`config.mk`:
```
export PLATFORM = asap7
export DESIGN_NAME = lcd_frame_writer
export DESIGN_NICKNAME = d
export VERILOG_FILES = /design/src/rtl/ppu_pkg.sv /design/src/rtl/lcd_frame_writer_px_pack4.sv /design/src/rtl/lcd_frame_writer.sv
export SDC_FILE = /design/constraint.sdc
export NUM_CORES = 1
export LEC_CHECK = 0
export BUFFER_PORTS_ARGS = -buffer_cell BUFx2_ASAP7_75t_R
export CAP_MARGIN = 20
export CORE_UTILIZATION = 40
export CORNER = BC
export DETAILED_ROUTE_END_ITERATION = 6
export GPL_TIMING_DRIVEN = 0
export PLACE_DENSITY = 0.59
export SYNTH_ARGS = -nofsm -noshare
export SYNTH_HDL_FRONTEND = slang
export SYNTH_SLANG_ARGS = --single-unit
export TNS_END_PERCENT = 1
```
`constraint.sdc`:
```
# times in ps, capacitances in fF
create_clock -name clk -period 660 [get_ports clk]
set_input_delay 0 -clock clk [delete_from_list [all_inputs] [get_ports clk]]
set_output_delay 0 -clock clk [all_outputs]
set_load 2 [all_outputs]
```
`src/rtl/ppu_pkg.sv`:
```
// Shared PPU constants and the frame writer state encoding.
package ppu_pkg;

  localparam int H_PIX_DEF      = 160;
  localparam int V_LINES_DEF    = 144;
  localparam int BYTES_PER_LINE = H_PIX_DEF / 4;

  typedef enum logic [1:0] {
    WAIT_FRAME = 2'd0,
    ACTIVE     = 2'd1,
    VBLANK     = 2'd2
  } wr_state_e;

endpackage

```
`src/rtl/lcd_frame_writer_px_pack4.sv`:
```
// Packs four 2-bit shades into one byte, first pixel in the low bits.
module px_pack4 (
  input  logic       clk,
  input  logic       rst,
  input  logic       clr_i,
  input  logic       shift_i,
  input  logic [1:0] px_i,
  output logic [7:0] byte_o,
  output logic       last_o
);

  logic [7:0] sh_q;
  logic [1:0] ph_q;

  // byte_o is the completed byte when the 4th pixel is being shifted in
  assign byte_o = {px_i, sh_q[7:2]};
  assign last_o = (ph_q == 2'd3);

  always_ff @(posedge clk) begin
    if (rst || clr_i) begin
      sh_q <= '0;
      ph_q <= '0;
    end else if (shift_i) begin
      sh_q <= byte_o;
      ph_q <= ph_q + 2'd1;
    end
  end

endmodule

```
`src/rtl/lcd_frame_writer.sv`:
```
// Captures the PPU pixel stream into a double-buffered packed framebuffer,
// validating line/frame geometry and swapping banks only on clean frames.
module lcd_frame_writer
  import ppu_pkg::*;
#(
  parameter int H_PIX   = H_PIX_DEF,
  parameter int V_LINES = V_LINES_DEF,
  parameter int ADDR_W  = 13
) (
  input  logic              clk,
  input  logic              rst,
  input  logic              lcd_hsync,
  input  logic              lcd_vsync,
  input  logic              lcd_pixel,
  input  logic [1:0]        lcd_color,
  input  logic              rd_busy,
  output logic              fb_we,
  output logic [ADDR_W:0]   fb_addr,
  output logic [7:0]        fb_data,
  output logic              rd_bank,
  output logic              frame_ready,
  output logic              frame_drop,
  output logic              line_err,
  output logic              frame_err
);

  localparam int XW = $clog2(H_PIX + 1);
  localparam int YW = $clog2(V_LINES + 1);
  localparam logic [ADDR_W-1:0] ROW_STEP = ADDR_W'(H_PIX / 4);

  wr_state_e         state_q;
  logic [XW-1:0]     x_q;
  logic [YW-1:0]     y_q;
  logic [ADDR_W-1:0] row_base_q;
  logic              line_bad_q, frame_bad_q;
  logic              hs_q, vs_q;
  logic              rd_bank_q;
  logic              fb_we_q;
  logic [ADDR_W:0]   fb_addr_q;
  logic [7:0]        fb_data_q;
  logic              frame_ready_q, frame_drop_q, line_err_q, frame_err_q;

  logic              hs_rise, vs_rise, vs_fall, in_active;
  logic              px_ok, px_drop;
  logic              line_bad_now, frame_bad_now;
  logic [YW-1:0]     y_inc, y_end;
  logic [ADDR_W-1:0] wr_addr;
  logic              pk_clr, pk_last;
  logic [7:0]        pk_byte;

  assign hs_rise   = lcd_hsync & ~hs_q;
  assign vs_rise   = lcd_vsync & ~vs_q;
  assign vs_fall   = ~lcd_vsync & vs_q;
  assign in_active = (state_q == ACTIVE);

  assign px_ok   = in_active & lcd_pixel & ~lcd_hsync & ~lcd_vsync &
                   (x_q < XW'(H_PIX)) & (y_q < YW'(V_LINES));
  assign px_drop = in_active & lcd_pixel & ~px_ok;

  // A pixel dropped on the hsync edge itself still counts against the ending line
  assign line_bad_now  = line_bad_q | px_drop | (x_q != XW'(H_PIX));
  assign frame_bad_now = frame_bad_q | (hs_rise & line_bad_now);

  assign y_inc   = (y_q < YW'(V_LINES)) ? y_q + YW'(1) : y_q;
  assign y_end   = hs_rise ? y_inc : y_q;
  assign wr_addr = row_base_q + ADDR_W'(x_q >> 2);

  assign pk_clr = ~in_active | hs_rise | vs_rise | vs_fall;

  px_pack4 u_pack (
    .clk     (clk),
    .rst     (rst),
    .clr_i   (pk_clr),
    .shift_i (px_ok),
    .px_i    (lcd_color),
    .byte_o  (pk_byte),
    .last_o  (pk_last)
  );

  always_ff @(posedge clk) begin
    if (rst) begin
      state_q       <= WAIT_FRAME;
      x_q           <= '0;
      y_q           <= '0;
      row_base_q    <= '0;
      line_bad_q    <= 1'b0;
      frame_bad_q   <= 1'b0;
      hs_q          <= 1'b0;
      vs_q          <= 1'b0;
      rd_bank_q     <= 1'b1;
      fb_we_q       <= 1'b0;
      fb_addr_q     <= '0;
      fb_data_q     <= '0;
      frame_ready_q <= 1'b0;
      frame_drop_q  <= 1'b0;
      line_err_q    <= 1'b0;
      frame_err_q   <= 1'b0;
    end else begin
      hs_q          <= lcd_hsync;
      vs_q          <= lcd_vsync;
      fb_we_q       <= 1'b0;
      frame_ready_q <= 1'b0;
      frame_drop_q  <= 1'b0;
      line_err_q    <= 1'b0;
      frame_err_q   <= 1'b0;

      case (state_q)
        WAIT_FRAME: begin
          if (vs_fall) begin
            state_q     <= ACTIVE;
            x_q         <= '0;
            y_q         <= '0;
            row_base_q  <= '0;
            line_bad_q  <= 1'b0;
            frame_bad_q <= 1'b0;
          end
        end

        ACTIVE: begin
          if (px_ok) begin
            x_q <= x_q + XW'(1);
            if (pk_last) begin
              fb_we_q   <= 1'b1;
              fb_addr_q <= {~rd_bank_q, wr_addr};
              fb_data_q <= pk_byte;
            end
          end else if (px_drop) begin
            line_bad_q <= 1'b1;
          end

          if (hs_rise) begin
            line_err_q <= line_bad_now;
            if (line_bad_now) frame_bad_q <= 1'b1;
            x_q        <= '0;
            line_bad_q <= 1'b0;
            y_q        <= y_inc;
            if (y_q < YW'(V_LINES)) row_base_q <= row_base_q + ROW_STEP;
          end

          // Frame end: commit, drop or reject; overrides the line-end updates above
          if (vs_rise) begin
            state_q <= VBLANK;
            if ((y_end != YW'(V_LINES)) || frame_bad_now) begin
              frame_err_q <= 1'b1;
            end else if (!rd_busy) begin
              rd_bank_q     <= ~rd_bank_q;
              frame_ready_q <= 1'b1;
            end else begin
              frame_drop_q <= 1'b1;
            end
          end else if (vs_fall) begin
            frame_err_q <= 1'b1;
            x_q         <= '0;
            y_q         <= '0;
            row_base_q  <= '0;
            line_bad_q  <= 1'b0;
            frame_bad_q <= 1'b0;
          end
        end

        VBLANK: begin
          if (vs_fall) begin
            state_q     <= ACTIVE;
            x_q         <= '0;
            y_q         <= '0;
            row_base_q  <= '0;
            line_bad_q  <= 1'b0;
            frame_bad_q <= 1'b0;
          end
        end

        default: state_q <= WAIT_FRAME;
      endcase
    end
  end

  assign fb_we       = fb_we_q;
  assign fb_addr     = fb_addr_q;
  assign fb_data     = fb_data_q;
  assign rd_bank     = rd_bank_q;
  assign frame_ready = frame_ready_q;
  assign frame_drop  = frame_drop_q;
  assign line_err    = line_err_q;
  assign frame_err   = frame_err_q;

endmodule

```
# Word-level counts from Yosys, hierarchy flattened
# Cells that the tools add are included.
# totals
output_inout_bits	28
inputBits	8
elab_cells	110
regBits	73
# op_classes
order_cmp	2
mux	38
n_addsub	5
n_reduce_logical	13
n_bitwise	27
n_eq_ne	7
# ops
op	n
$mux 8	9
$mux 13	5
$pmux 8 s2	2
$pmux 13 s2	1
$add 8x1->8 const B	2
$lt 8x8->1 const B	2
$mux 1	16
$ne 8x8->1 const B	2
$add 13x6->13	1
$add 13x6->13 const B	1
$not 1->1	11
$and 1x1->1	10
$or 1x1->1	6
$reduce_or 3->1	2
$eq 2x2->1 const B	2
$mux 2	2
$pmux 1 s2	2
$pmux 2 s2	1
$reduce_and 2->1	2
$reduce_and 4->1	1
$reduce_or 2->1	2
$reduce_or 4->1	1
$reduce_and 3->1	1
$add 2x1->2 const B	1
other kinds (6)	7

# Logic depth before layout (Yosys ltp)
# Gate-level depths: netlist of run 1.
# logic_depth
ltp_word	15
mapped_depth	10
mapped_depth_nobuf	10

# Cells and area by module
# From an unflattened synthesis of run 1, not the netlist that was laid out.
# hier_totals
hier_cells	403
hier_area_um2	50.797
# modules_own_cells
module	seq_area_each_um2	instances	cells_per_inst	area_each_um2
lcd_frame_writer	17.496	1	366	45.825
px_pack4	2.333	1	37	4.972

# Worst setup path after synthesis of run 1
# OpenSTA, ideal clock, no wires.
# synth_path
path_type	reg-to-reg
startpoint	register row_base_q[3]
endpoint	register fb_addr_q[12] (netlist: fb_addr[12])
t_arrival_ps	253.3
synth_period_minus_slack_ps	268.5
t_required_ps	644.8
setup_ps	15.2
path_stages_with_launch	10
n_path_buf	0
slack_ps	391.5
path_cell_list	DFFHQNx1 -> OR2x2 -> MAJx2 -> INVx1 -> FAx1 -> OR4x1 -> OR3x1 -> OR2x2 -> XNOR2x2 -> OA211x2
# synth_between
elab_chain_len	1
# synth_lines
item	line_no	text
start, declared	lcd_frame_writer.sv:34	logic [ADDR_W-1:0] row_base_q;
start signal, assigned	lcd_frame_writer.sv:137	if (y_q < YW'(V_LINES)) row_base_q <= row_base_q + ROW_STEP;
$add 13x6->13	lcd_frame_writer.sv:66	assign wr_addr = row_base_q + ADDR_W'(x_q >> 2);
end signal, assigned	lcd_frame_writer.sv:124	fb_addr_q <= {~rd_bank_q, wr_addr};
end, declared	lcd_frame_writer.sv:39	logic [ADDR_W:0] fb_addr_q;
# No other way between the ends.
# A chain may end at the register's enable or synchronous reset.

# Worst setup path in the final report of run 1
# Ends and elaborated chain as after synthesis.

==> impl_metrics.json, run 1 <==
{
  "clkLatencyLatePin_ps": 47,
  "maxSlewViolCount": 0,
  "core-area_sq_um": 120,
  "crit_arrival_ps": 314,
  "worst_pin_slew_ps": 61.6,
  "critical_path.max_fanout": 6,
  "path_cells": "OR2x2 > MAJx2 > INVx1 > FAx1 > OR4x1 > OR3x1 > OR2x2 > XNOR2x2 > OA211x2",
  "fin_skew_ps": 2.80,
  "rsz0062_at_grt": "false",
  "first_iter_violations": 56,
  "die-height_um": 13.1,
  "cts_sinks": 68,
  "area_growth_pct": 16.5,
  "io_buffers": 35,
  "io-pin-count": 36,
  "hold_path_class": "input pin to register",
  "postCtsSetupBuffers": 0,
  "end_kind": "register",
  "cts_buffer_depth": 2,
  "post-route-util_pct": 48.0,
  "cp_num_buf_inv": 1,
  "start_util_pct": 41.2,
  "fillers": 646,
  "path_delay_family": "simple AND/OR/NAND/NOR gates",
  "die_w_um": 13.1,
  "n_antenna_cell": 0,
  "cts-root-buf": "BUFx4",
  "yosysUniqueCellTypes": 34,
  "max_freq_ghz": 3.64,
  "htree_levels": 3,
  "fin_ws_ps": 385,
  "drc": 0,
  "ant_nets": 0,
  "synthArstFlopShare_pct": 0,
  "synth.largest_area_cell": "DFFHQNx1",
  "dp_hpwl_um": 685,
  "hold_viol_final": 0,
  "ys_seq_area_share_pct": 40.2,
  "grt_pass1_wl_um": 1490,
  "post-route-period-util_pct": 41.6,
  "cp-start-kind": "register",
  "ys_top_cells_by_count": "68 x DFFHQNx1, 53 x INVx1, 32 x OA211x2",
  "path_clk_slew_ps": 19,
  "ys_ff_latch": 68,
  "dieArea_sq_um": 172,
  "via_per_inst": 6.42,
  "cts_tree": "built",
  "grtUsageTotal_pct": 6.91,
  "cpPeakStageDelay_ps": 57,
  "cts_inserted_buffers": 9,
  "synth.top_cell.area_share_pct": 40.2,
  "avgSynthCellArea_sq_um": 0.129,
  "slew_headroom_pct": 80.8,
  "gp_congestion": 0.524,
  "finalSetupTns_ps": 0,
  "overflow": 0,
  "num-nets-final": 461,
  "power.density_nw_per_um2": 4930,
  "synthTopCellsByArea": "DFFHQNx1 40%, OA211x2 7.6%, NAND2x1 5.5%, INVx1 4.7%, AND2x2 3.6%",
  "cpMostUsedCell": "OR2x2",
  "grt_max_degree": 13,
  "setup_viol": 0,
  "place_ws_ps": 382,
  "rows": 40,
  "synth_ff_type": "DFFHQNx1",
  "vias": 3439,
  "drive_gt1_share_pct": 40.6,
  "drt-pass1-iter-count": 3,
  "maxCapViolCount": 0,
  "slowest_stage": "DFFHQNx1",
  "period_minus_slack_ps": 275,
  "ir_worst_vdd_v": 0.00293,
  "status": "complete, no violations",
  "wl_per_cell_um": 1.73,
  "criticalPathCategory": "register to register",
  "wirelength_um": 926,
  "rrSetupSlack_ps": 385,
  "p_leak_nw": 37.7,
  "yosys_warnings": 1,
  "synthCells": 383,
  "syn_nets": 393,
  "synth_area_sq_um": 49.3,
  "synth_most_common_cell": "DFFHQNx1",
  "cp.required_ps": 699,
  "grt_pass1_vias": 3189
}
-- state kept, by name, summed over array words and instances, names as in the netlist, 2 cells and up --
signal	count
fb_addr	14
row_base_q	10
fb_data	8
x_q	8
y_q	8
u_pack.sh_q	6
state_q	2
u_pack.ph_q	2
-- through the flow --
step                      instances  power [mW]  cell area, sq um  hold slack (ps)
after global routing            536       0.290              57.4            0.275
final                           536       0.283              57.4             1.55
after global placement          498       0.176              54.2             14.7
after detailed placement        498       0.176              54.2             14.6
after CTS                       535       0.285              57.3            0.259
after floorplan                 383       0.173              49.3           -0.454
-- cells in the final DEF, fill, tap and decap left out, types with 2 or more instances in the layout --
master    instances
NOR2x1           20
AOI21x1           6
BUFx2            74
NOR3x1            2
OR4x1             8
AO31x2            2
AO21x1           14
OA211x2          32
OR5x1             5
NAND2x1          31
AND4x1            4
OAI21x1          10
OR2x2            13
DFFHQNx1         68
OA21x2            8
NAND3x1           2
OR3x1            18
AND5x1            2
BUFx4             9
XNOR2x2           8
AND2x2           20
INVx3             3
XOR2x2           10
INVx1            53
FAx1              2
AND3x1           19
INVx5             2
-- metal layers --
layer  track usage, %  wire [um]  vias to the layer above
M7                  0          0                        -
M6                  0          0                        0
M5               1.88         19                        0
M1                  -          -                     1418
M3               13.6        439                      126
M4               2.32         67                       21
M2               16.0        399                     1874
-- path summary, 6_finish.rpt --
kind                            depth (start not counted)                        from                        to
worst min register to register                          2    fb_addr[11]$_SDFFE_PP0P_  fb_addr[11]$_SDFFE_PP0P_
worst min-delay path                                    4                lcd_color[1]   fb_data[7]$_SDFFE_PP0P_
worst max register to register                          9  row_base_q[3]$_SDFFE_PP0P_  fb_addr[12]$_SDFFE_PP0P_
worst max-delay path                                    9  row_base_q[3]$_SDFFE_PP0P_  fb_addr[12]$_SDFFE_PP0P_
-- area by class of cell --
type / count / area, sq um / area share (%)
flip-flops and latches: 68 / 19.8 / 34.5
well taps: 80 / 2.33 / 4.06
plain buffers: 17 / 1.25 / 2.18
clock buffers: 11 / 1.22 / 2.13
multi-input cells: 244 / 25.8 / 45.0
repair buffers: 57 / 4.16 / 7.24
clock inverters: 5 / 0.423 / 0.737
tie cells: 1 / 0.0437 / 0.0762
inverters: 53 / 2.32 / 4.04
-- power breakdown --
group | internal (mW) | switching (mW)
registers | 0.155 | 0.000829
clock network | 0.0494 | 0.0609
logic | 0.00676 | 0.00973
total | 0.212 | 0.0715
-- worst register-to-register path, delay by kind of cell (launching register included) --
kind / cells / stage delay, ps
and+or+nand+nor: 4 / 118
DFF: 1 / 57
adders and majority gates: 2 / 46
xor gates and xnor gates: 1 / 20
AOI/OAI and AO/OA: 1 / 18
buffers and inverters: 1 / 9
-- what timing repair did --
item	4_1_cts	5_1_grt
hold buffers	21	1
resized for setup	0	0
endpoints found under the hold margin	31	1
-- cell families (layout without fill, tap and decap cells) --
| group | after synthesis | in the layout | synth area share, % |
|---|---|---|---|
| buf+inv | 70 | 143 | 7.25 |
| compound gates | 77 | 77 | 17.9 |
| xor+xnor | 19 | 19 | 6.21 |
| flops | 68 | 68 | 40.2 |
| other cells | 1 | 1 | 0.0888 |
| fa+ha+maj | 3 | 3 | 1.09 |
| simple gates | 145 | 145 | 27.2 |
Note: power is estimated with default switching activity, not from simulation.
==> run 2, diff against run 1 <==
==> constraint.sdc (replaced) <==
# times in ps, capacitances in fF
create_clock -name clk -period 270 [get_ports clk]
set_input_delay 0 -clock clk [delete_from_list [all_inputs] [get_ports clk]]
set_output_delay 0 -clock clk [all_outputs]
set_load 2 [all_outputs]
==> run 2 against run 1 <==
Worst setup slack lost 370 ps; hold slack gained 0.37 ps; cell count grew 1.1%; register-to-register slack lost 370 ps; routed wire length grew 0.22%; global-route usage is essentially flat; sequential share of layout area shrank 0.28 points; non-clock buffer count grew 6; clock skew grew 0.14 ps; power grew 140%; die area is the same; combinational power grew 150%; largest power group unchanged; highest routed layer unchanged.
==> impl_metrics.json, run 2 (same netlist as run 1, synthesis figures left out) <==
{
  "status": "complete, no violations",
  "end_kind": "register",
  "io_buffers": 35,
  "max_freq_ghz": 3.96,
  "cts_sinks": 68,
  "drc": 0,
  "cp.required_ps": 315,
  "hold_slack_ps": 1.92,
  "wl_per_cell_um": 1.71,
  "wl_m2_um": 387,
  "critical_path.max_fanout": 8,
  "start_util_pct": 41.2,
  "grt_pass1_wl_um": 1490,
  "fin_skew_ps": 2.93,
  "r2r_cells": 7,
  "vias": 3442,
  "grtUsageTotal_pct": 6.92,
  "final_cell_mix": "74 x BUFx2, 66 x DFFHQNx1, 53 x INVx1",
  "final_area_sq_um": 58.0,
  "ant_nets": 0,
  "setup_viol": 0,
  "num-nets-final": 467,
  "criticalPathCategory": "register to register",
  "ir_worst_vdd_v": 0.00718,
  "min_from": "lcd_color[1]",
  "die_w_um": 13.1,
  "first_iter_violations": 58,
  "finalSetupTns_ps": 0,
  "r2r_end": "frame_err$_SDFF_PP0_",
  "rr_startpoint": "y_q[4]$_SDFFE_PP0P_",
  "clkLatencyLatePin_ps": 47,
  "maxCapViolCount": 0,
  "min_to": "fb_data[7]$_SDFFE_PP0P_",
  "wirelength_um": 928,
  "drive_gt1_share_pct": 41.8,
  "crit_start": "y_q[4]$_SDFFE_PP0P_",
  "die-height_um": 13.1,
  "overflow": 0,
  "cts_tree": "built",
  "largest_register_ffs": 14,
  "hold_path_class": "input pin to register",
  "cp-start-kind": "register",
  "maxSlewViolCount": 0,
  "grt_max_degree": 13,
  "dieArea_sq_um": 172,
  "dp_hpwl_um": 685,
  "rrSetupSlack_ps": 17,
  "period_minus_slack_ps": 253,
  "post-route-period-util_pct": 93.6,
  "crit_arrival_ps": 297,
  "io-pin-count": 36,
  "slew_headroom_pct": 81.4,
  "p_leak_nw": 38.7,
  "holdPathStages": 4,
  "htree_levels": 3,
  "rows": 40,
  "dpl-instance-area_sq_um": 54.2,
  "grt_pass1_vias": 3201,
  "cts_inserted_buffers": 9,
  "gp_congestion": 0.524,
  "hold_viol_final": 0,
  "wl_m4_um": 77,
  "cts_buffer_depth": 2,
  "path_clk_slew_ps": 19,
  "rsz0062_at_grt": "false",
  "area_growth_pct": 17.6,
  "power.density_nw_per_um2": 11900,
  "core-area_sq_um": 120,
  "worst_pin_slew_ps": 59.6,
  "n_antenna_cell": 0,
  "cts-root-buf": "BUFx4",
  "m3WireLength_um": 444,
  "via_per_inst": 6.35,
  "drt-pass1-iter-count": 4,
  "final_common_cell": "BUFx2",
  "fin_ws_ps": 17.4,
  "place_ws_ps": -8.01
}
[run 2: changes by cell type in the layout (fill, tap and decap cells not counted)]
cell,delta
DFFHQNx1,-2
BUFx3,+6
DFFHQNx2,+2
[run 2: repair_timing]
item	in CTS	in global routing
setup buffers	1	5
hold buffers	21	1
endpoints found under the hold margin	31	1
pin swaps	0	2
gates resized for setup	2	0
setup endpoints to repair	2	2
[run 2: layout make-up]
cell class | count | area (sq um)
buffer | 17 | 1.25
clock inverter | 5 | 0.423
timing repair buffer | 63 | 4.68
sequential | 68 | 19.9
inverter | 53 | 2.32
tie | 1 | 0.0437
fill | 650 | 61.6
clock buffer | 11 | 1.22
tap | 80 | 2.33
multi-input combinational | 244 | 25.8
[run 2: power by group]
part           switching, mW  total (mW)  internal [mW]
Sequential           0.00154       0.381          0.380
Clock                  0.149       0.269          0.121
Combinational         0.0243      0.0411         0.0168
Total                  0.174       0.692          0.517
[run 2: worst max path at each step]
stage	end	slack (ps)	cells past startpoint
2_1_floorplan	fb_addr[12]$_SDFFE_PP0P_	2	9
5_1_grt	fb_addr[12]$_SDFFE_PP0P_	13	9
4_1_cts	fb_addr[12]$_SDFFE_PP0P_	0.4	9
3_3_place_gp	fb_addr[12]$_SDFFE_PP0P_	-8	9
3_5_place_dp	fb_addr[12]$_SDFFE_PP0P_	-8	9
6_report	frame_err$_SDFF_PP0_	17	7
[run 2: per-stage QoR]
stage                     total power [mW]  instances  util, %
after floorplan                      0.422        383        -
after global placement               0.431        498     45.3
after detailed placement             0.431        498     45.3
after CTS                            0.696        536     48.0
after global routing                 0.710        542     48.5
final                                0.692        542     48.5
[run 2: critical path: stages (launching register included)]
cell and delay [ps]:
DFFHQNx1 37, BUFx3 20, AO31x2 28, AND4x1 36, XNOR2x2 31, OR5x1 41, OR4x1 29, OA211x2 26
[run 2: routing by layer]
layer	vias up	GRT usage, %	share of wire, %
M4	20	2.32	8.3
M1	1430	-	-
M3	149	13.7	48
M5	0	1.88	2.0
M7	-	0	0
M6	0	0	0
M2	1843	15.9	42
==> run 3, diff against run 2 <==
--- a/config.mk
+++ b/config.mk
@@ -12,6 +12,7 @@
 export DETAILED_ROUTE_END_ITERATION = 6
 export GPL_TIMING_DRIVEN = 0
 export PLACE_DENSITY = 0.59
+export REMOVE_ABC_BUFFERS = 1
 export SYNTH_ARGS = -nofsm -noshare
 export SYNTH_HDL_FRONTEND = slang
 export SYNTH_SLANG_ARGS = --single-unit
==> run 3 against run 2 <==
Sequential share of layout area up 0.83 points; first-iteration DRC count down 6.9%; largest power group unchanged; largest cell class unchanged; via count is 3.2% lower; global-route usage fell by 0.22 points; core utilization down 1.1 points; clock power decreased by 1%; highest routed layer unchanged; power fell by 0.85%.
==> impl_metrics.json, run 3 (same netlist as run 1, synthesis figures left out) <==
{
  "status": "complete, no violations",
  "final_cell_mix": "66 x DFFHQNx1, 59 x BUFx2, 53 x INVx1",
  "die_w_um": 13.1,
  "end_kind": "register",
  "wirelength_um": 865,
  "post-route-util_pct": 47.3,
  "grt_pass1_vias": 3127,
  "dp_hpwl_um": 597,
  "setup_viol": 0,
  "cts-root-buf": "BUFx4",
  "largest_register_ffs": 14,
  "cp-start-kind": "register",
  "ant_nets": 0,
  "ir_worst_vdd_v": 0.00693,
  "die-height_um": 13.1,
  "rr_startpoint": "y_q[4]$_SDFFE_PP0P_",
  "post-route-period-util_pct": 97.2,
  "min_from": "rst",
  "fillers": 626,
  "drc": 0,
  "finalPower_mw": 0.686,
  "criticalPathCategory": "register to register",
  "io_buffers": 35,
  "core-area_sq_um": 120,
  "final_common_cell": "DFFHQNx1",
  "holdPathStages": 4,
  "r2r_end": "fb_addr[9]$_SDFFE_PP0P_",
  "grt_max_degree": 33,
  "n_antenna_cell": 0,
  "vias": 3333,
  "cp_num_buf_inv": 0,
  "clkLatencyLatePin_ps": 47,
  "slew_headroom_pct": 52.0,
  "start_util_pct": 41.2,
  "maxCapViolCount": 0,
  "gp_congestion": 0.518,
  "fin_skew_ps": 3.01,
  "wl_per_cell_um": 1.66,
  "io-pin-count": 36,
  "overflow": 0,
  "drive_gt1_share_pct": 39.4,
  "hold_path_class": "input pin to register",
  "critical_path.max_fanout": 24,
  "power.density_nw_per_um2": 12100,
  "path_delay_family": "simple AND/OR/NAND/NOR gates",
  "slowest_stage": "DFFHQNx1",
  "dieArea_sq_um": 172,
  "rows": 40,
  "r2r_cells": 6,
  "pwr-share-comb_pct": 5.8,
  "p_seq_share_pct": 55.7,
  "period_minus_slack_ps": 262,
  "max_freq_ghz": 3.81,
  "via_per_inst": 6.39,
  "cpPeakStageDelay_ps": 57,
  "maxSlewViolCount": 0,
  "fin_ws_ps": 7.66,
  "p_int_mw": 0.521,
  "p_clk_share_pct": 38.6,
  "drt-pass1-iter-count": 4,
  "cts_tree": "built",
  "cts_sinks": 68,
  "min_to": "x_q[5]$_SDFFE_PP0P_",
  "p_leak_nw": 36.8,
  "grt_pass1_wl_um": 1450,
  "crit_arrival_ps": 300,
  "worst_pin_slew_ps": 154,
  "num-nets-final": 448,
  "power.share.switching_pct": 24.1,
  "hold_viol_final": 0,
  "cts_inserted_buffers": 9,
  "grtUsageTotal_pct": 6.70,
  "first_iter_violations": 54,
  "place_ws_ps": -16.9,
  "cp.required_ps": 308,
  "path_clk_slew_ps": 17,
  "path_cells": "AO31x2 > NAND3x1 > OR2x2 > NOR3x2 > OA21x2 > NOR2x1",
  "htree_levels": 3,
  "rrSetupSlack_ps": 8,
  "area_growth_pct": 14.9,
  "cts_buffer_depth": 2,
  "p_sw_mw": 0.165
}
==> run 3: tightest hold or removal path, cell delays in order <==
cell     delay (ps)
BUFx2            10
BUFx2            17
AOI21x1          16
AND3x1           15
==> run 3: final cells by class <==
class | count | area [sq um] | area share (%)
flip-flops and latches | 68 | 19.9 | 35.1
tie cells | 1 | 0.0437 | 0.0773
clock buffers | 12 | 1.34 | 2.37
well taps | 80 | 2.33 | 4.12
clock inverters | 3 | 0.248 | 0.438
multi-input cells | 244 | 26.0 | 45.9
repair buffers | 61 | 4.49 | 7.94
inverters | 53 | 2.32 | 4.10
==> run 3: worst max-delay path by stage <==
stage	startpoint	to	slack (ps)	depth (start not counted)
floorplan	row_base_q[3]$_SDFFE_PP0P_	fb_addr[12]$_SDFFE_PP0P_	1	9
global placement	y_q[4]$_SDFFE_PP0P_	fb_addr[9]$_SDFFE_PP0P_	-17	6
detailed placement	y_q[4]$_SDFFE_PP0P_	fb_addr[9]$_SDFFE_PP0P_	-17	6
CTS	row_base_q[3]$_SDFFE_PP0P_	fb_addr[12]$_SDFFE_PP0P_	0.05	9
global route	x_q[5]$_SDFFE_PP0P_	fb_addr[11]$_SDFFE_PP0P_	-0.07	10
finish	y_q[4]$_SDFFE_PP0P_	fb_addr[9]$_SDFFE_PP0P_	8	6
==> run 3: stage by stage <==
step                area, sq um  TNS (ps)  std cells  hold slack (ps)
floorplan                  48.0         0        366            -5.27
CTS                        56.2         0        518           0.0441
finish                     56.6         0        522             1.31
global route               56.6   -0.0738        522             2.23
global placement           52.9      -278        481             15.3
detailed placement         52.9      -281        481             15.3
==> run 3: what timing repair did <==
item                       4_1_cts  5_1_grt
gates resized for setup          3        0
pin swaps                        0        1
setup endpoints to repair       19        2
hold buffers                    22        1
hold endpoints to repair        22        1
setup buffers                    0        3
==> run 3: metal layers <==
layer | wire [um] | part of all wire (%) | global-route usage, % | vias up
M7 | 0 | 0 | 0 | -
M6 | 0 | 0 | 0 | 0
M5 | 18 | 2.1 | 1.71 | 0
M4 | 74 | 8.6 | 3.13 | 21
M3 | 400 | 46 | 12.6 | 126
M2 | 372 | 43 | 15.5 | 1796
M1 | - | - | - | 1390
==> run 3: power groups by stage <==
| stage | combinational [mW] | clock (mW) | sequential, mW |
|---|---|---|---|
| floorplan | 0.0232 | 0 | 0.396 |
| global placement | 0.0325 | 0 | 0.396 |
| detailed placement | 0.0324 | 0 | 0.396 |
| CTS | 0.0383 | 0.269 | 0.382 |
| global route | 0.0416 | 0.281 | 0.382 |
| finish | 0.0395 | 0.265 | 0.382 |
